Note: the PDK is modified. The flow below ran on IHP SG13G2 with a modified .lib file, in which the cells' delays, pin capacitances and power were randomly rescaled. The results are therefore not those of the original IHP SG13G2. The other PDK files (.lef, .gds, wire RC) are unchanged.

[config.mk]
export PLATFORM = ihp-sg13g2
export DESIGN_NAME = mul_arbiter_flat
export DESIGN_NICKNAME = d
export VERILOG_FILES = /design/src/rtl/mul_arbiter_if.sv /design/src/rtl/mul_arbiter.sv /design/src/flat_wrapper.sv
export SDC_FILE = /design/constraint.sdc
export NUM_CORES = 1
export LEC_CHECK = 0
export BUFFER_PORTS_ARGS = -buffer_cell sg13g2_buf_2
export CORE_MARGIN = 20
export CORE_UTILIZATION = 45
export CTS_CLUSTER_SIZE = 8
export DETAILED_ROUTE_END_ITERATION = 8
export GPL_ROUTABILITY_DRIVEN = 0
export HOLD_SLACK_MARGIN = 0.03
export LIB_FILES = /design/modified/sg13g2_stdcell_typ_1p20V_25C.lib
export MAX_ROUTING_LAYER = Metal4
export PLACE_DENSITY = 0.88
export SLEW_MARGIN = 20
export SYNTH_ARGS = -nofsm -noshare
export SYNTH_HDL_FRONTEND = slang
export SYNTH_SLANG_ARGS = --single-unit
[constraint.sdc]
create_clock -name Clk -period 0.8 [get_ports Clk]
set_input_delay 0 -clock Clk [delete_from_list [all_inputs] [get_ports Clk]]
set_output_delay 0 -clock Clk [all_outputs]
set_load 0.01 [all_outputs]
[src/rtl/mul_arbiter_if.sv]
// Bundle between the multiplier arbiter, its two requesters and the shared
// multiplier. The slave modport is the arbiter's view; master is the far side.
interface mul_arbiter_if #(
    parameter int WIDTH = 16
);
    logic               Req0;
    logic               Req1;
    logic [WIDTH-1:0]   A0;
    logic [WIDTH-1:0]   B0;
    logic [WIDTH-1:0]   A1;
    logic [WIDTH-1:0]   B1;
    logic               Done0;
    logic               Done1;
    logic [2*WIDTH-1:0] Result;
    logic               Busy;
    logic [WIDTH-1:0]   MulA;
    logic [WIDTH-1:0]   MulB;
    logic               MulSt;
    logic [2*WIDTH-1:0] MulProduto;

    modport slave (
        input  Req0, Req1, A0, B0, A1, B1, MulProduto,
        output Done0, Done1, Result, Busy, MulA, MulB, MulSt
    );

    modport master (
        output Req0, Req1, A0, B0, A1, B1, MulProduto,
        input  Done0, Done1, Result, Busy, MulA, MulB, MulSt
    );
endinterface

[src/rtl/mul_arbiter.sv]
// Round-robin arbiter sharing one fixed-latency multiplier between two requesters.
// Ports: Clk, Reset (async active-low), bus (mul_arbiter_if.slave: requests,
// operands, Done pulses, Result, Busy, multiplier operands/strobe/product).
module mul_arbiter #(
    parameter int WIDTH   = 16,
    parameter int LATENCY = 33
) (
    input  logic         Clk,
    input  logic         Reset,
    mul_arbiter_if.slave bus
);

    localparam logic [1:0] S_IDLE  = 2'd0;
    localparam logic [1:0] S_START = 2'd1;
    localparam logic [1:0] S_WAIT  = 2'd2;
    localparam logic [1:0] S_DONE  = 2'd3;

    localparam int CW = (LATENCY > 1) ? $clog2(LATENCY) : 1;

    logic [1:0]         state_q, state_d;
    logic [CW-1:0]      cnt_q, cnt_d;
    logic               last_q, last_d;
    logic               grant_q, grant_d;
    logic [WIDTH-1:0]   mula_q, mula_d;
    logic [WIDTH-1:0]   mulb_q, mulb_d;
    logic [2*WIDTH-1:0] result_q, result_d;
    logic               done0_q, done0_d;
    logic               done1_q, done1_d;
    logic               pick;

    // Contested: the side that did not win last time; otherwise whoever asks.
    assign pick = (bus.Req0 && bus.Req1) ? ~last_q : bus.Req1;

    always_comb begin
        state_d  = state_q;
        cnt_d    = cnt_q;
        last_d   = last_q;
        grant_d  = grant_q;
        mula_d   = mula_q;
        mulb_d   = mulb_q;
        result_d = result_q;
        done0_d  = 1'b0;
        done1_d  = 1'b0;
        unique case (state_q)
            S_IDLE: begin
                if (bus.Req0 || bus.Req1) begin
                    grant_d = pick;
                    mula_d  = pick ? bus.A1 : bus.A0;
                    mulb_d  = pick ? bus.B1 : bus.B0;
                    state_d = S_START;
                end
            end
            S_START: begin
                cnt_d   = CW'(LATENCY - 1);
                state_d = S_WAIT;
            end
            S_WAIT: begin
                if (cnt_q == '0) begin
                    result_d = bus.MulProduto;
                    state_d  = S_DONE;
                end else begin
                    cnt_d = cnt_q - CW'(1);
                end
            end
            S_DONE: begin
                // Done is registered, so it pulses in the cycle after DONE.
                done0_d = ~grant_q;
                done1_d = grant_q;
                last_d  = grant_q;
                state_d = S_IDLE;
            end
            default: state_d = S_IDLE;
        endcase
    end

    always_ff @(posedge Clk or negedge Reset) begin
        if (!Reset) begin
            state_q  <= S_IDLE;
            cnt_q    <= '0;
            last_q   <= 1'b1;
            grant_q  <= 1'b0;
            mula_q   <= '0;
            mulb_q   <= '0;
            result_q <= '0;
            done0_q  <= 1'b0;
            done1_q  <= 1'b0;
        end else begin
            state_q  <= state_d;
            cnt_q    <= cnt_d;
            last_q   <= last_d;
            grant_q  <= grant_d;
            mula_q   <= mula_d;
            mulb_q   <= mulb_d;
            result_q <= result_d;
            done0_q  <= done0_d;
            done1_q  <= done1_d;
        end
    end

    assign bus.MulA   = mula_q;
    assign bus.MulB   = mulb_q;
    assign bus.MulSt  = (state_q == S_START);
    assign bus.Busy   = (state_q != S_IDLE);
    assign bus.Result = result_q;
    assign bus.Done0  = done0_q;
    assign bus.Done1  = done1_q;

endmodule

[src/flat_wrapper.sv]
// flat-port wrapper written by rule: the top's interface ports become plain ports
module mul_arbiter_flat 
#(
    parameter int WIDTH   = 16,
    parameter int LATENCY = 33
)
  (Clk, Reset, bus_Req0, bus_Req1, bus_A0, bus_B0, bus_A1, bus_B1, bus_MulProduto, bus_Done0, bus_Done1, bus_Result, bus_Busy, bus_MulA, bus_MulB, bus_MulSt);
  mul_arbiter_if #(.WIDTH(WIDTH)) bus_i ();
  input  logic Clk;
  input  logic Reset;
  input wire logic [$bits(bus_i.Req0)-1:0] bus_Req0;
  input wire logic [$bits(bus_i.Req1)-1:0] bus_Req1;
  input wire logic [$bits(bus_i.A0)-1:0] bus_A0;
  input wire logic [$bits(bus_i.B0)-1:0] bus_B0;
  input wire logic [$bits(bus_i.A1)-1:0] bus_A1;
  input wire logic [$bits(bus_i.B1)-1:0] bus_B1;
  input wire logic [$bits(bus_i.MulProduto)-1:0] bus_MulProduto;
  output wire logic [$bits(bus_i.Done0)-1:0] bus_Done0;
  output wire logic [$bits(bus_i.Done1)-1:0] bus_Done1;
  output wire logic [$bits(bus_i.Result)-1:0] bus_Result;
  output wire logic [$bits(bus_i.Busy)-1:0] bus_Busy;
  output wire logic [$bits(bus_i.MulA)-1:0] bus_MulA;
  output wire logic [$bits(bus_i.MulB)-1:0] bus_MulB;
  output wire logic [$bits(bus_i.MulSt)-1:0] bus_MulSt;
  assign bus_i.Req0 = bus_Req0;
  assign bus_i.Req1 = bus_Req1;
  assign bus_i.A0 = bus_A0;
  assign bus_i.B0 = bus_B0;
  assign bus_i.A1 = bus_A1;
  assign bus_i.B1 = bus_B1;
  assign bus_i.MulProduto = bus_MulProduto;
  assign bus_Done0 = bus_i.Done0;
  assign bus_Done1 = bus_i.Done1;
  assign bus_Result = bus_i.Result;
  assign bus_Busy = bus_i.Busy;
  assign bus_MulA = bus_i.MulA;
  assign bus_MulB = bus_i.MulB;
  assign bus_MulSt = bus_i.MulSt;
  mul_arbiter #(.WIDTH(WIDTH), .LATENCY(LATENCY)) u_core (.Clk(Clk), .Reset(Reset), .bus(bus_i));
endmodule
[ihp-sg13g2_excerpts/config.mk]
# Excerpt of ihp-sg13g2/config.mk
# The design's config.mk overrides what is set with ?=.
export DONT_USE_CELLS += \
sg13g2_lgcp_1 \
sg13g2_sighold \
sg13g2_slgcp_1 \
sg13g2_dfrbp_2
export IO_PLACER_V ?= Metal2
export IO_PLACER_H ?= Metal3
export CORE_MARGIN ?= 17.5
export PLACE_DENSITY ?= 0.65
export MIN_ROUTING_LAYER    ?= Metal2
export MAX_ROUTING_LAYER    ?= Metal5
[ihp-sg13g2_excerpts/tech.lef]
# Excerpt of ihp-sg13g2/lef/sg13g2_tech.lef
LAYER Metal2
  TYPE ROUTING ;
  DIRECTION VERTICAL ;
  PITCH 0.48 ;
  WIDTH 0.20 ;
END Metal2
LAYER Metal3
  TYPE ROUTING ;
  DIRECTION HORIZONTAL ;
  PITCH 0.42 ;
  WIDTH 0.20 ;
END Metal3
LAYER Metal4
  TYPE ROUTING ;
  DIRECTION VERTICAL ;
  PITCH 0.48 ;
  WIDTH 0.20 ;
END Metal4
LAYER Metal5
  TYPE ROUTING ;
  DIRECTION HORIZONTAL ;
  PITCH 0.42 ;
  WIDTH 0.20 ;
END Metal5
# Excerpt of ihp-sg13g2/lef/sg13g2_stdcell.lef
SITE CoreSite
  CLASS CORE ;
  SIZE 0.48 BY 3.78 ;
END CoreSite
[ihp-sg13g2_excerpts/setRC.tcl]
# Excerpt of ihp-sg13g2/setRC.tcl
# Resistance in kohm and capacitance in pF, per um of wire. Final timing uses extracted values instead.
set_layer_rc -layer Metal2 -resistance 2.53519E-03 -capacitance 1.69121E-04
set_layer_rc -layer Metal3 -resistance 1.54329E-03 -capacitance 1.82832E-04
set_layer_rc -layer Metal4 -resistance 6.31424E-04 -capacitance 1.66454E-04
set_layer_rc -layer Metal5 -resistance 6.84051E-04 -capacitance 8.57431E-05
set_wire_rc -signal -resistance 2.07259E-03 -capacitance 1.73072E-04
set_wire_rc -clock -resistance 2.48603E-03 -capacitance 1.44812E-04
[ihp-sg13g2_excerpts/modified/cells.lib]
/* modified .lib: these are not the original PDK's values */
/* Excerpt of the modified library that the flow read. Cells: for some kinds of gate, the type with
   the most total area after synthesis of run 1. Some cells of the worst setup path after synthesis
   of run 1 are included. Delay tables are given for some arcs of that path, cut to the rows and
   columns near its slews and loads. Of an arc's conditions, only those that set its delay on the
   path are kept. The other tables are samples, cut to their first index points. Other cells,
   attributes and tables are omitted. */
/* /design/modified/sg13g2_stdcell_typ_1p20V_25C.lib (modified) */
library (sg13g2_stdcell_typ_1p20V_25C) {
  delay_model : table_lookup;
  capacitive_load_unit (1,pf);
  leakage_power_unit : "1pW";
  time_unit : "1ns";
  voltage_unit : "1V";
  nom_voltage : 1.2;
  power_lut_template (POWER_7x7ds1) {
    variable_1 : input_transition_time;
    variable_2 : total_output_net_capacitance;
  }
  lu_table_template (TIMING_DELAY_7x7ds1) {
    variable_1 : input_net_transition;
    variable_2 : total_output_net_capacitance;
  }
  power_lut_template (passive_POWER_7x1ds1) {
    variable_1 : input_transition_time;
  }
  cell (sg13g2_a221oi_1) {
    area : 14.5152;
    cell_leakage_power : 77.3494;
    pin (Y) {
      direction : "output";
      function : "!((A1*A2)+(B1*B2)+C1)";
      max_capacitance : 0.3;
      timing () {
        related_pin : "A1";
        timing_sense : negative_unate;
        timing_type : combinational;
        cell_rise (TIMING_DELAY_7x7ds1) {
          index_1 ("0.0186, 0.0966");
          index_2 ("0.001, 0.0234");
          values ( \
            "0.0758209, 0.218219", \
            "0.0959473, 0.239838" \
          );
        }
      }
      internal_power () {
        related_pin : "C1";
        rise_power (POWER_7x7ds1) {
          index_1 ("0.0186, 0.0966");
          index_2 ("0.001, 0.0234");
          values ( \
            "0.0034526, 0.00374208", \
            "0.00331986, 0.00352068" \
          );
        }
      }
    }
    pin (A1) {
      direction : "input";
      capacitance : 0.00329287;
    }
    pin (A2) {
      direction : "input";
      capacitance : 0.00333274;
    }
    pin (B1) {
      direction : "input";
      capacitance : 0.00324623;
    }
    pin (B2) {
      direction : "input";
      capacitance : 0.00335285;
    }
    pin (C1) {
      direction : "input";
      capacitance : 0.00317005;
    }
  }
  cell (sg13g2_and2_1) {
    area : 9.072;
    cell_leakage_power : 86.6943;
    pin (X) {
      direction : "output";
      function : "(A*B)";
      max_capacitance : 0.3;
      timing () {
        related_pin : "A";
        timing_sense : positive_unate;
        timing_type : combinational;
        cell_rise (TIMING_DELAY_7x7ds1) {
          index_1 ("0.0186, 0.0966, 0.174");
          index_2 ("0.001, 0.0234, 0.039");
          values ( \
            "0.0424304, 0.0864525, 0.114422", \
            "0.0630318, 0.107677, 0.135598", \
            "0.076551, 0.121725, 0.149791" \
          );
        }
      }
    }
    pin (A) {
      direction : "input";
      capacitance : 0.00322905;
    }
    pin (B) {
      direction : "input";
      capacitance : 0.00322087;
    }
  }
  cell (sg13g2_buf_1) {
    area : 7.2576;
    cell_leakage_power : 63.9839;
    pin (X) {
      direction : "output";
      function : "A";
      max_capacitance : 0.3;
    }
    pin (A) {
      direction : "input";
      capacitance : 0.00262553;
    }
  }
  cell (sg13g2_buf_8) {
    area : 23.5872;
    pin (X) {
      direction : "output";
      function : "A";
      max_capacitance : 2.4;
      timing () {
        related_pin : "A";
        timing_sense : positive_unate;
        timing_type : combinational;
        cell_fall (TIMING_DELAY_7x7ds1) {
          index_1 ("0.0186, 0.0966");
          index_2 ("0.001, 0.1872, 0.312");
          values ( \
            "0.034042, 0.0694354, 0.0887231", \
            "0.0541069, 0.0901535, 0.109474" \
          );
        }
      }
    }
    pin (A) {
      direction : "input";
      capacitance : 0.0099363;
    }
  }
  cell (sg13g2_dfrbpq_1) {
    area : 48.9888;
    cell_leakage_power : 377.782;
    pin (Q) {
      direction : "output";
      function : "IQ";
      max_capacitance : 0.3;
      timing () {
        related_pin : "CLK";
        timing_sense : non_unate;
        timing_type : rising_edge;
        cell_fall (TIMING_DELAY_7x7ds1) {
          index_1 ("0.0186, 0.0966, 0.174");
          index_2 ("0.001, 0.0234");
          values ( \
            "0.0987424, 0.133836", \
            "0.122812, 0.157986", \
            "0.138993, 0.174148" \
          );
        }
      }
    }
    pin (CLK) {
      direction : "input";
      capacitance : 0.00299125;
      internal_power () {
        rise_power (passive_POWER_7x1ds1) {
          index_1 ("0.0186, 0.0966, 0.174");
          values ( \
            "0.00684902, 0.00660951, 0.00662588" \
          );
        }
      }
    }
    pin (D) {
      direction : "input";
      capacitance : 0.00153319;
    }
    pin (RESET_B) {
      direction : "input";
      capacitance : 0.00549359;
    }
    ff (IQ,IQN) {
      clear : "RESET_B'";
      clocked_on : "CLK";
      next_state : "D";
    }
  }
  cell (sg13g2_inv_1) {
    area : 5.4432;
    cell_leakage_power : 30.8716;
    pin (Y) {
      direction : "output";
      function : "!(A)";
      max_capacitance : 0.3;
      timing () {
        related_pin : "A";
        timing_sense : negative_unate;
        timing_type : combinational;
        cell_rise (TIMING_DELAY_7x7ds1) {
          index_1 ("0.0186, 0.0966, 0.174");
          index_2 ("0.001, 0.0234, 0.039");
          values ( \
            "0.0102824, 0.0424484, 0.0640685", \
            "0.0199167, 0.0636895, 0.086171", \
            "0.0247296, 0.080515, 0.105619" \
          );
        }
      }
    }
    pin (A) {
      direction : "input";
      capacitance : 0.00389973;
    }
  }
  cell (sg13g2_mux2_1) {
    area : 18.144;
    cell_leakage_power : 98.5356;
    pin (X) {
      direction : "output";
      function : "(!S*A0)+(S*A1)";
      max_capacitance : 0.3;
      timing () {
        related_pin : "S";
        timing_sense : negative_unate;
        timing_type : combinational;
        when : "(A0 * !A1)";
        cell_rise (TIMING_DELAY_7x7ds1) {
          index_1 ("0.0186, 0.0966, 0.174");
          index_2 ("0.001, 0.0234");
          values ( \
            "0.0855159, 0.136755", \
            "0.110159, 0.161475", \
            "0.125484, 0.176781" \
          );
        }
      }
      internal_power () {
        related_pin : "S";
        rise_power (POWER_7x7ds1) {
          index_1 ("0.0186, 0.0966");
          index_2 ("0.001, 0.0234");
          values ( \
            "0.0058999, 0.00614729", \
            "0.00584053, 0.00607537" \
          );
        }
      }
    }
    pin (A0) {
      direction : "input";
      capacitance : 0.0035313;
    }
    pin (A1) {
      direction : "input";
      capacitance : 0.00366345;
    }
    pin (S) {
      direction : "input";
      capacitance : 0.00641389;
    }
  }
  cell (sg13g2_nand2b_1) {
    area : 9.072;
    cell_leakage_power : 46.3025;
    pin (Y) {
      direction : "output";
      function : "!(!A_N*B)";
      max_capacitance : 0.3;
    }
    pin (A_N) {
      direction : "input";
      capacitance : 0.00336327;
    }
    pin (B) {
      direction : "input";
      capacitance : 0.00453806;
    }
  }
  cell (sg13g2_nand3b_1) {
    area : 12.7008;
    pin (Y) {
      direction : "output";
      function : "!(!A_N*B*C)";
      max_capacitance : 0.3;
      timing () {
        related_pin : "A_N";
        timing_sense : positive_unate;
        timing_type : combinational;
        cell_fall (TIMING_DELAY_7x7ds1) {
          index_1 ("0.0186, 0.0966");
          index_2 ("0.001, 0.0234");
          values ( \
            "0.0426429, 0.119872", \
            "0.060317, 0.137557" \
          );
        }
      }
    }
    pin (A_N) {
      direction : "input";
      capacitance : 0.00333384;
    }
    pin (B) {
      direction : "input";
      capacitance : 0.00445963;
    }
    pin (C) {
      direction : "input";
      capacitance : 0.00448476;
    }
  }
  cell (sg13g2_nor2b_1) {
    area : 9.072;
    cell_leakage_power : 96.3909;
    pin (Y) {
      direction : "output";
      function : "!(A+!B_N)";
      max_capacitance : 0.3;
      timing () {
        related_pin : "A";
        timing_sense : negative_unate;
        timing_type : combinational;
        cell_rise (TIMING_DELAY_7x7ds1) {
          index_1 ("0.0186, 0.0966, 0.174");
          index_2 ("0.001, 0.0234");
          values ( \
            "0.0250786, 0.119342", \
            "0.0413604, 0.144386", \
            "0.0501376, 0.168129" \
          );
        }
      }
    }
    pin (A) {
      direction : "input";
      capacitance : 0.00344971;
    }
    pin (B_N) {
      direction : "input";
      capacitance : 0.0026738;
    }
  }
  cell (sg13g2_o21ai_1) {
    area : 9.072;
    cell_leakage_power : 55.7216;
    pin (Y) {
      direction : "output";
      function : "!((A1+A2)*B1)";
      max_capacitance : 0.3;
      timing () {
        related_pin : "A1";
        timing_sense : negative_unate;
        timing_type : combinational;
        cell_rise (TIMING_DELAY_7x7ds1) {
          index_1 ("0.0186, 0.0966");
          index_2 ("0.001, 0.0234, 0.039");
          values ( \
            "0.0461206, 0.154303, 0.228379", \
            "0.0657903, 0.176662, 0.250934" \
          );
        }
      }
    }
    pin (A1) {
      direction : "input";
      capacitance : 0.00502361;
    }
    pin (A2) {
      direction : "input";
      capacitance : 0.00497749;
    }
    pin (B1) {
      direction : "input";
      capacitance : 0.00478235;
    }
  }
  cell (sg13g2_or4_1) {
    area : 14.5152;
    cell_leakage_power : 53.3669;
    pin (X) {
      direction : "output";
      function : "(A+B+C+D)";
      max_capacitance : 0.3;
      timing () {
        related_pin : "A";
        timing_sense : positive_unate;
        timing_type : combinational;
        cell_fall (TIMING_DELAY_7x7ds1) {
          index_1 ("0.0186, 0.0966, 0.174");
          index_2 ("0.001, 0.0234");
          values ( \
            "0.134154, 0.19677", \
            "0.153007, 0.215608", \
            "0.166607, 0.229659" \
          );
        }
      }
    }
    pin (A) {
      direction : "input";
      capacitance : 0.0034936;
    }
    pin (B) {
      direction : "input";
      capacitance : 0.00337115;
    }
    pin (C) {
      direction : "input";
      capacitance : 0.00332693;
    }
    pin (D) {
      direction : "input";
      capacitance : 0.00321609;
    }
  }
}
The following results are with the modified .lib, not the original.
# ---- Use of the excerpt's cells after synthesis of run 1
# lib_cell count area_um2
set synth_cell_usage {}
lappend synth_cell_usage {dfrbpq_1 76 3723.1}
lappend synth_cell_usage {mux2_1 32 580.6}
lappend synth_cell_usage {a221oi_1 32 464.5}
lappend synth_cell_usage {o21ai_1 36 326.6}
lappend synth_cell_usage {and2_1 34 308.4}
lappend synth_cell_usage {buf_1 30 217.7}
lappend synth_cell_usage {inv_1 38 206.8}
lappend synth_cell_usage {buf_8 3 70.8}
lappend synth_cell_usage {nor2b_1 7 63.5}
lappend synth_cell_usage {nand2b_1 5 45.4}
lappend synth_cell_usage {or4_1 1 14.5}
lappend synth_cell_usage {nand3b_1 1 12.7}
lappend synth_cell_usage {{other types (12)} 59 610.2}
lappend synth_cell_usage {{all cells} 354 6644.9}

# ---- Worst setup path after synthesis of run 1, arc by arc
# No wires, ideal clock.
dict set report synth_launch {
  kind {register to register}
  launch_clock_arrival_ns 0.0000
}
# lib_cell arc edges input_transition_ns fanout output_load_pF cell_delay_ns
set synth_arcs {}
lappend synth_arcs {dfrbpq_1 {CLK to Q} {rise to fall} 0.0000 6 0.0218 0.1255}
lappend synth_arcs {or4_1 {A to X} {fall to fall} 0.0474 5 0.0175 0.1872}
lappend synth_arcs {nand3b_1 {A_N to Y} {fall to fall} 0.0636 1 0.0041 0.0636}
lappend synth_arcs {buf_4 {A to X} {fall to fall} 0.0399 6 0.0484 0.0570}
lappend synth_arcs {buf_8 {A to X} {fall to fall} 0.0277 10 0.0636 0.0483}
lappend synth_arcs {mux2_1 {S to X} {fall to rise} 0.0212 1 0.0015 0.0875}
dict set report synth_path_end {
  t_arrival_ns 0.5692
  required_time_ns 0.7259
  setup_slack_ns 0.1567
}

The following results are with the modified .lib, not the original.
==> results of run 1 <==
## logic make-up after synthesis
| logic type | share of synthesized area |
|---|---|
| compound gates | 0.1830 |
| flops | 0.5603 |
| buf+inv | 0.07673 |
| simple gates | 0.09256 |
| mux | 0.08738 |
## state kept, by name, indices dropped and copies added (netlist names)
signal and count:
u_core.state_q 2, u_core.bus.Done1 1, u_core.last_q 1, u_core.bus.MulA 16
u_core.bus.Done0 1, u_core.grant_q 1, u_core.cnt_q 6, u_core.bus.Result 32
u_core.bus.MulB 16
## timing repair
item	4_1_cts	5_1_grt
resized for setup	0	1
endpoints found under the setup margin	0	1
endpoints found under the hold margin	66	0
setup buffers	0	4
hold buffers	91	0
## cell usage after synthesis (all sizes together)
| cell type | instances |
|---|---|
| or2 | 1 |
| o21ai | 36 |
| dfrbpq | 76 |
| a22oi | 34 |
| nor2b | 7 |
| and4 | 1 |
| nand3b | 1 |
| buf | 34 |
| mux2 | 32 |
| nor4 | 3 |
| a221oi | 32 |
| nor3 | 1 |
| nand3 | 4 |
| a21o | 3 |
| nand2b | 5 |
| inv | 38 |
| nand2 | 2 |
| nand4 | 1 |
| nor2 | 6 |
| a21oi | 2 |
| or4 | 1 |
| and2 | 34 |
## power by group through the flow
stage | registers [mW] | clock network, mW | logic [mW]
6_report | 5.65 | 2.24 | 4.95
5_1_grt | 5.76 | 2.38 | 5.31
4_1_cts | 5.59 | 2.23 | 4.72
3_5_place_dp | 5.58 | 0 | 4.41
3_3_place_gp | 5.51 | 0 | 4.22
2_1_floorplan | 5.69 | 0 | 2.10
## worst register-to-register path, stage delays in order (launching register included)
cell and delay [ns]:
dfrbpq_1 0.12, nor2b_1 0.16, buf_2 0.10, o21ai_1 0.04
a22oi_1 0.05, dlygate4sd3_1 0.20
## per-layer routing
| metal | up-vias | global-route usage | routed length [um] |
|---|---|---|---|
| Metal1 | 1970 | - | - |
| Metal2 | 2004 | 0.3088 | 11560 |
| Metal3 | 265 | 0.1488 | 9060 |
| Metal4 | 0 | 0.007860 | 1529 |
| Metal5 | - | - | 0 |
## cell usage in the layout (no fill, tap or decap), drive strengths merged
cell and n:
a221oi 32, nand3b 1, dlygate4sd3 91, a21oi 2, nand2b 5, nand2 2, mux2 32, nand3 4
buf 257, nor3 1, or2 1, a22oi 34, and4 1, inv 38, a21o 3, nor2 6
nand4 1, nor2b 7, or4 1, o21ai 36, dfrbpq 76, nor4 3, and2 34
## through the flow
stage          std cells  hold slack, ns  setup WS [ns]  total power, mW
6_report             668         0.03179        0.05163            12.84
5_1_grt              668         0.03541        0.01013            13.45
4_1_cts              664         0.03007        0.02702            12.54
3_5_place_dp         552          0.1099        0.08231            9.989
3_3_place_gp         552          0.1099         0.1216            9.730
2_1_floorplan        354         0.06209         0.1567            7.790
## path summary, 6_finish.rpt
path	cells past startpoint	endpoint	slack, ns	from
max in group asynchronous	4	u_core.bus.MulB[8]$_DFFE_PN0P_	0.37	Reset
hold reg to reg	2	u_core.bus.MulA[6]$_DFFE_PN0P_	0.18	u_core.bus.MulA[6]$_DFFE_PN0P_
hold / removal	4	u_core.bus.MulA[10]$_DFFE_PN0P_	0.03	bus_A1[10]
setup reg to reg	5	u_core.bus.MulB[14]$_DFFE_PN0P_	0.05	u_core.last_q$_DFFE_PN1P_
min in group asynchronous	2	u_core.bus.MulA[3]$_DFFE_PN0P_	0.14	Reset
setup / recovery	5	u_core.bus.MulB[14]$_DFFE_PN0P_	0.05	u_core.last_q$_DFFE_PN1P_
## area by class of cell
| type | instances | area, sq um |
|---|---|---|
| fillers | 540 | 3832 |
| flip-flops and latches | 76 | 3723 |
| repair buffers | 327 | 3567 |
| multi-input cells | 206 | 2417 |
| clock buffers | 21 | 428.2 |
| inverters | 38 | 206.8 |
==> run metrics, run 1 <==
status finished, violations left; failing checks fanout limit; area of placed instances 0.008388 sq mm; Period minus WS final about 0.75 ns; Iter 0 DRT Violations a little under 400; final core utilization 0.7296; routed vias 4239; leakage power ~170 nW; Slew Viols, Final 0; Comb power frac 0.385; crit end category flip-flop; count of cell types in the netlist 24; CTS tree built; Initial Utilization 0.4689; Seq pwr share 0.440; #FFs+latches synth 76; worst path bufs/invs 2; sequential area share after synthesis 0.5603; switch share 0.3857; Ports ~170; hpwl dp around 14 mm; Synth top area share 0.5603; Power per Cell Area between 1000 and 1500 mW/mm^2; Critical Path Max Stage Delay around 0.20 ns; CP delay by family, top buffers and inverters; fin crit share 0.9355; all-layer global routing usage 0.1546; Fmax 1336 MHz; Final Skew 0.005026 ns; Slew headroom 0.8958; final wirelength between 20 and 25 mm; synthesized area about 0.0066 sq mm; Synth warnings 1; Peak VDD IR 19930 uV; clk root buf buf_4; Mapped Nets 454; Antenna Nets Post-Route 0; antenna cells 0; Die Height approximately 160 um; unrepaired setup endpoints after global routing false; first-pass GRT wire length between 30 and 40 mm; Sink Count between 70 and 80; initial antenna violation count 0; wire per inst 33.15 um; crit start category flip-flop; Crit-path slowest cell dlygate4sd3_1; row count 31; area delta synth->final 55.61%; CTS clk-pin slew, worst paths 0.02 ns; hold crit path type in2reg; design internal power approximately 7.9 mW; pins over their fanout limit 1; Chip Width approximately 160 um; Clk pwr share 0.175; drt via density approximately 6.3; die area 0.02609 sq mm; Post-Synthesis Cells about 350; # nets final about 770; post-route cell area between 0.01 and 0.015 sq mm; grt total ovfl 0; number of global-route vias before repair 3958; cell chain of the critical path nor2b_1 -> buf_2 -> o21ai_1 -> a22oi_1 -> dlygate4sd3_1; Max-Cap Viols 0; Setup Viol. Count Final 0; largest net degree at the start of global routing 17; Crit Path Max Fanout 5; IO Port Bufs approximately 170; Tap Cells 0; CTS Buffer Depth 2; Worst Path Required 0.90 ns; worst-skew pair later-pin latency 0.18 ns; H-Tree Level Count 4; worst slew pin tran between 0.2 and 0.3 ns; post-route DRC violation count 0; clock buffer count from CTS 17; Worst Path Arrival 0.85 ns; top cells by area, synth dfrbpq_1, mux2_1, a221oi_1; worst setup path category reg2reg; Final TNS setup 0 ns; layout cell share with drive strength beyond 1 0.2994; Net Sw Power a little under 5 mW; Avg Inst Size Synth 18.77 sq um; final hold violation count 0; Synth area leader dfrbpq_1; drt pass-1 iters 5; core area about 0.014 sq mm
No activity file was read; power rests on OpenSTA's default activity.
==> run 2, diff against run 1 <==
CORE_ASPECT_RATIO = 1.2   (was not set)
The following results are with the modified .lib, not the original.
==> run 2 against run 1 <==
The flow still finishes with violations (fanout limit). Combinational power down 4.4%. Non-clock buffer count down 6. Setup slack worse by 0.013 ns. Clock power down 3%. Critical path depth up 1. Fmax down 1.6%. Sequential power down 0.7%. Clock skew down 0.00057 ns. Critical path type unchanged. Largest power group unchanged. Highest routed layer unchanged.
==> run metrics, run 2 (synthesized netlist as in run 1, its figures left out) <==
status finished, violations left; failing checks fanout limit; CP delay by family, top buffers and inverters; fin crit share 0.9511 (+0.01565); pins over their fanout limit 1 (unchanged); Setup Viol. Count Final 0 (unchanged); Comb power frac 0.378 (-0.007); Worst Path Required 0.90 ns (about the same); # nets final 760 (-0.78%); first-pass GRT wire length 30.90 mm (-2.8%); core area 0.01419 sq mm (+0.10%); crit end category flip-flop; Final Skew 0.004452 ns (-0.0005740 ns); worst setup path category reg2reg; Iter 0 DRT Violations 380 (-3.6%); initial antenna violation count 0 (unchanged); area delta synth->final 54.90%; PnR worst setup slack 0.03910 ns (-0.01252 ns); hpwl dp 13.95 mm (-1.9%); Crit-path slowest cell dlygate4sd3_1; filler cell count in the final layout 559 (+3.5%); Die Height 173.1 um (+7.2%); commonest non-fill, non-tap cell in the layout buf_2; largest net degree at the start of global routing 17 (unchanged); Slew Viols, Final 0 (unchanged); hold crit path type in2reg; WHS 0.03156 ns (-0.0002217 ns); Chip Width 150.9 um (-6.6%); leakage power 170.5 nW (-0.53%); max reg flops 32 (unchanged); final core utilization 0.7256 (-0.004072); Peak VDD IR 18360 uV (-7.9%); Net Sw Power 4.680 mW (-5.5%); final wirelength 20.95 mm (-5.4%); unrepaired setup endpoints after global routing false; die area 0.02613 sq mm (+0.15%); worst path bufs/invs 3 (+1); row count 34 (+9.7%); CTS clk-pin slew, worst paths 0.02 ns (about the same); Initial Utilization 0.4684 (-0.0004797); Inst Count DP 547 (-0.91%); Final TNS setup 0 ns (unchanged); post-route DRC violation count 0 (unchanged); Sink Count 76 (unchanged); post-route cell area 0.01029 sq mm (-0.46%); all-layer global routing usage 0.1477 (-0.006860); drt via density 6.175 (-2.7%); clock buffer count from CTS 17 (unchanged); cell mode on critical path buf_2; Final Total Pwr 12.52 mW (-2.5%); Ports 168 (unchanged); final hold violation count 0 (unchanged); switch share 0.3738 (-0.01182); layout cell share with drive strength beyond 1 0.3021 (+0.002714); CTS tree built; IO Port Bufs 167 (unchanged); H-Tree Level Count 4 (unchanged); crit start category flip-flop; Antenna Nets Post-Route 0 (unchanged); worst slew pin tran 0.2705 ns (+0.009240 ns); cell chain of the critical path nor2b_1 -> buf_2 -> buf_2 -> o21ai_1 -> a22oi_1 -> dlygate4sd3_1; Power per Cell Area 1216 mW/mm^2 (-2.1%); drt pass-1 iters 4 (-1); Period minus WS final 0.7609 ns (+0.01252 ns); Crit Path Max Fanout 8 (+3); Worst Path Arrival 0.86 ns (about the same); Slew headroom 0.8921 (-0.003685); routed vias 4088 (-3.6%); FF/Latch Area 0.003723 sq mm (unchanged); clk root buf buf_4; grt total ovfl 0 (unchanged); number of global-route vias before repair 3973 (+0.38%); wire per inst 31.65 um (-4.5%); Clk pwr share 0.174 (about the same); Tap Cells 0 (unchanged); final std cells w/o fill 662 (-0.90%); Max-Cap Viols 0 (unchanged); Multi-input gate area 0.002422 sq mm (+0.23%); design internal power 7.839 mW (-0.65%); Setup WS pre-CTS 0.1103 ns (+0.02802 ns); area of placed instances 0.008332 sq mm (-0.67%); antenna cells 0 (unchanged); Fmax 1314 MHz (-1.6%); commonest non-fill, non-tap cells in the layout buf_2, dlygate4sd3_1, dfrbpq_1; CTS Buffer Depth 2 (unchanged); Critical Path Max Stage Delay 0.20 ns (about the same); worst-skew pair later-pin latency 0.17 ns (about the same); Seq pwr share 0.448 (+0.008)
run 2: layout make-up:
| cell class | count | share of cell area |
|---|---|---|
| Clock buffer | 21 | 0.04159 |
| Inverter | 38 | 0.02009 |
| Sequential cell | 76 | 0.3616 |
| Multi-Input combinational cell | 206 | 0.2353 |
| Timing Repair Buffer | 321 | 0.3414 |
run 2: power by group through the flow:
stage | Sequential, mW | Combinational (mW) | Clock, mW
floorplan | 5.69 | 2.10 | 0
global placement | 5.51 | 4.14 | 0
detailed placement | 5.56 | 4.34 | 0
CTS | 5.56 | 4.60 | 2.19
global route | 5.76 | 5.17 | 2.36
finish | 5.61 | 4.73 | 2.18
run 2: path summary, 6_finish.rpt:
kind                                             from                                 to  slack [ns]  cells after the start
setup / recovery            u_core.last_q$_DFFE_PN1P_    u_core.bus.MulB[14]$_DFFE_PN0P_        0.04                      6
hold / removal                             bus_B1[15]    u_core.bus.MulB[15]$_DFFE_PN0P_        0.03                      4
setup reg to reg            u_core.last_q$_DFFE_PN1P_    u_core.bus.MulB[14]$_DFFE_PN0P_        0.04                      6
hold reg to reg            u_core.grant_q$_DFFE_PN0P_         u_core.bus.Done0$_DFF_PN0_        0.16                      1
max in group asynchronous                       Reset  u_core.bus.Result[16]$_DFFE_PN0P_        0.40                      4
min in group asynchronous                       Reset         u_core.bus.Done1$_DFF_PN0_        0.17                      2
run 2: per-layer routing:
layer | wire length [um] | global-route usage | vias up | part of all wire
Metal1 | - | - | 1949 | -
Metal2 | 11390 | 0.2934 | 1920 | 0.54
Metal3 | 8273 | 0.1462 | 219 | 0.39
Metal4 | 1292 | 0.003903 | 0 | 0.062
Metal5 | 0 | - | - | 0
run 2: worst reg2reg max path: stages (launching register included):
cell and delay (ns):
dfrbpq_1 0.12, nor2b_1 0.12, buf_2 0.08, buf_2 0.08
o21ai_1 0.05, a22oi_1 0.05, dlygate4sd3_1 0.20
run 2: repair_timing:
action | CTS | global route
hold endpoints to repair | 70 | 3
endpoints found under the setup margin | 0 | 1
setup buffers | 0 | 1
resized for setup | 0 | 2
hold buffers | 91 | 2
==> run 3, diff against run 2 <==
REMOVE_ABC_BUFFERS = 1   (was not set)
The following results are with the modified .lib, not the original.
==> run 3 against run 2 <==
Total power up 2.5%. Combinational power grew 4.4%. Final area hardly changed. Sequential share of layout area barely moved. Critical path depth decreased by 1. The flow still finishes with violations (fanout limit). Final cell count increased by 0.60%. Largest cell class unchanged. Clock skew down 0.0014 ns.
==> run metrics, run 3 (synthesized netlist as in run 1, its figures left out) <==
Worst Hold End u_core.bus.MulA[9]$_DFFE_PN0P_; CTS Buffer Depth 2 (unchanged); post-route cell area 0.01030 sq mm (about the same); Iter 0 DRT Violations 381 (+0.26%); Die Height 173.1 um (unchanged); drt pass-1 iters 4 (unchanged); R2R cell count 5 (-1); Setup WS pre-CTS 0.07545 ns (-0.03488 ns); layout cell share with drive strength beyond 1 0.3048 (+0.002690); area of placed instances 0.008355 sq mm (+0.28%); crit end category flip-flop; worst path bufs/invs 2 (-1); failing checks fanout limit; worst hold stages 4 (unchanged); drt via density 6.335 (+2.6%); Worst Path Required 0.90 ns (about the same); initial antenna violation count 0 (unchanged); Worst Path Arrival 0.84 ns (-0.02 ns); fin crit share 0.9277 (-0.02344); antenna cells 0 (unchanged); H-Tree Level Count 4 (unchanged); Tap Cells 0 (unchanged); final core utilization 0.7261 (about the same); Peak VDD IR 23580 uV (+28%); IO Port Bufs 167 (unchanged); RR Endpoint u_core.bus.MulB[9]$_DFFE_PN0P_; status finished, violations left; post-route DRC violation count 0 (unchanged); core area 0.01419 sq mm (unchanged); hold crit path type in2reg; commonest non-fill, non-tap cell in the layout buf_2; Hold Crit Start bus_A1[9]; CP delay by family, top buffers and inverters; area delta synth->final 55.01% (about the same); # nets final 764 (+0.53%); Setup Viol. Count Final 0 (unchanged); length of routed Metal4 wiring 2.046 mm (+58%); clk root buf buf_4; grt total ovfl 0 (unchanged); Initial Utilization 0.4684 (unchanged); CTS clk-pin slew, worst paths 0.02 ns (about the same); row count 34 (unchanged); worst slew pin tran 0.2245 ns (-0.04608 ns); Ports 168 (unchanged); Antenna Nets Post-Route 0 (unchanged); worst-skew pair later-pin latency 0.18 ns (about the same); Max-Cap Viols 0 (unchanged); commonest non-fill, non-tap cells in the layout buf_2, dlygate4sd3_1, dfrbpq_1; unrepaired setup endpoints after global routing false; Chip Width 150.9 um (unchanged); Sink Count 76 (unchanged); Period minus WS final 0.7421 ns (-0.01875 ns); Fmax 1347 MHz (+2.5%); Crit Path Max Fanout 8 (unchanged); first-pass GRT wire length 32.97 mm (+6.7%); pins over their fanout limit 1 (unchanged); hpwl dp 14.57 mm (+4.4%); PnR worst setup slack 0.05786 ns (+0.01875 ns); Power per Cell Area 1246 mW/mm^2 (+2.5%); sum of routed wire segments on Metal2 11.36 mm (-0.27%); routed wl Metal3 9.121 mm (+10%); Crit. Startpoint u_core.last_q$_DFFE_PN1P_; die area 0.02613 sq mm (unchanged); cell chain of the critical path nand2b_2 -> buf_1 -> a221oi_1 -> a22oi_1 -> dlygate4sd3_1; Post CTS Setup Buffer Count 0 (unchanged); Critical Path Max Stage Delay 0.22 ns (+0.02 ns); max reg flops 32 (unchanged); crit start category flip-flop; Crit-path slowest cell dlygate4sd3_1; all-layer global routing usage 0.1594 (+0.01172); Slew headroom 0.9105 (+0.01838); flop2flop setup slack 0.06 ns (+0.02 ns); largest net degree at the start of global routing 17 (unchanged); wire per inst 33.82 um (+6.8%); leakage power 169.7 nW (-0.45%); worst setup path category reg2reg; final hold violation count 0 (unchanged); Final Skew 0.003077 ns (-0.001375 ns); WHS 0.03965 ns (+0.008089 ns); CTS tree built; number of global-route vias before repair 4204 (+5.8%); routed vias 4219 (+3.2%); clock buffer count from CTS 17 (unchanged); FF-to-FF Start u_core.last_q$_DFFE_PN1P_; Slew Viols, Final 0 (unchanged); final wirelength 22.52 mm (+7.5%)
run 3: power breakdown:
group | total [mW] | switching [mW] | internal (mW)
Combinational | 4.94 | 2.94 | 2.00
Clock | 2.23 | 1.11 | 1.13
Sequential | 5.67 | 0.896 | 4.77
run 3: worst max path at each step:
| stage | end | slack (ns) | cells after the start |
|---|---|---|---|
| after floorplan | u_core.bus.Result[0]$_DFFE_PN0P_ | -0.58 | 3 |
| after global placement | u_core.bus.Result[6]$_DFFE_PN0P_ | 0.13 | 5 |
| after detailed placement | u_core.bus.Result[25]$_DFFE_PN0P_ | 0.08 | 5 |
| after CTS | u_core.bus.MulA[5]$_DFFE_PN0P_ | 0.004 | 6 |
| after global routing | u_core.bus.Result[0]$_DFFE_PN0P_ | 0.02 | 5 |
| final | u_core.bus.MulB[9]$_DFFE_PN0P_ | 0.06 | 5 |
run 3: tightest hold or removal path: stages:
cell      delay, ns
buf_2          0.03
and2_1         0.05
a221oi_1       0.05
a22oi_1        0.05
run 3: area by class of cell:
type / instances / area, sq um
clock buffer: 21 / 428.2
sequential: 76 / 3723
multi-input combinational: 206 / 2426
fill: 566 / 3886
inverter: 38 / 208.7
timing repair buffer: 325 / 3516
run 3: through the flow:
step	power, mW	cells	setup TNS (ns)
after global placement	9.720	553	0
after global routing	13.56	666	0
after detailed placement	9.987	553	0
after floorplan	7.644	320	-28.24
after CTS	12.56	666	0
final	12.84	666	0
run 3: metal layers:
| layer | vias up | GRT usage | part of all wire |
|---|---|---|---|
| Metal1 | 1962 | - | - |
| Metal2 | 1993 | 0.3004 | 0.50 |
| Metal3 | 264 | 0.1596 | 0.40 |
| Metal4 | 0 | 0.01833 | 0.091 |
| Metal5 | - | - | 0 |
run 3: repair_timing:
| action | in CTS | in global routing |
|---|---|---|
| hold buffers | 92 | 0 |
| endpoints found under the hold margin | 68 | 0 |
| endpoints found under the setup margin | 0 | 3 |
| resized for setup | 0 | 5 |
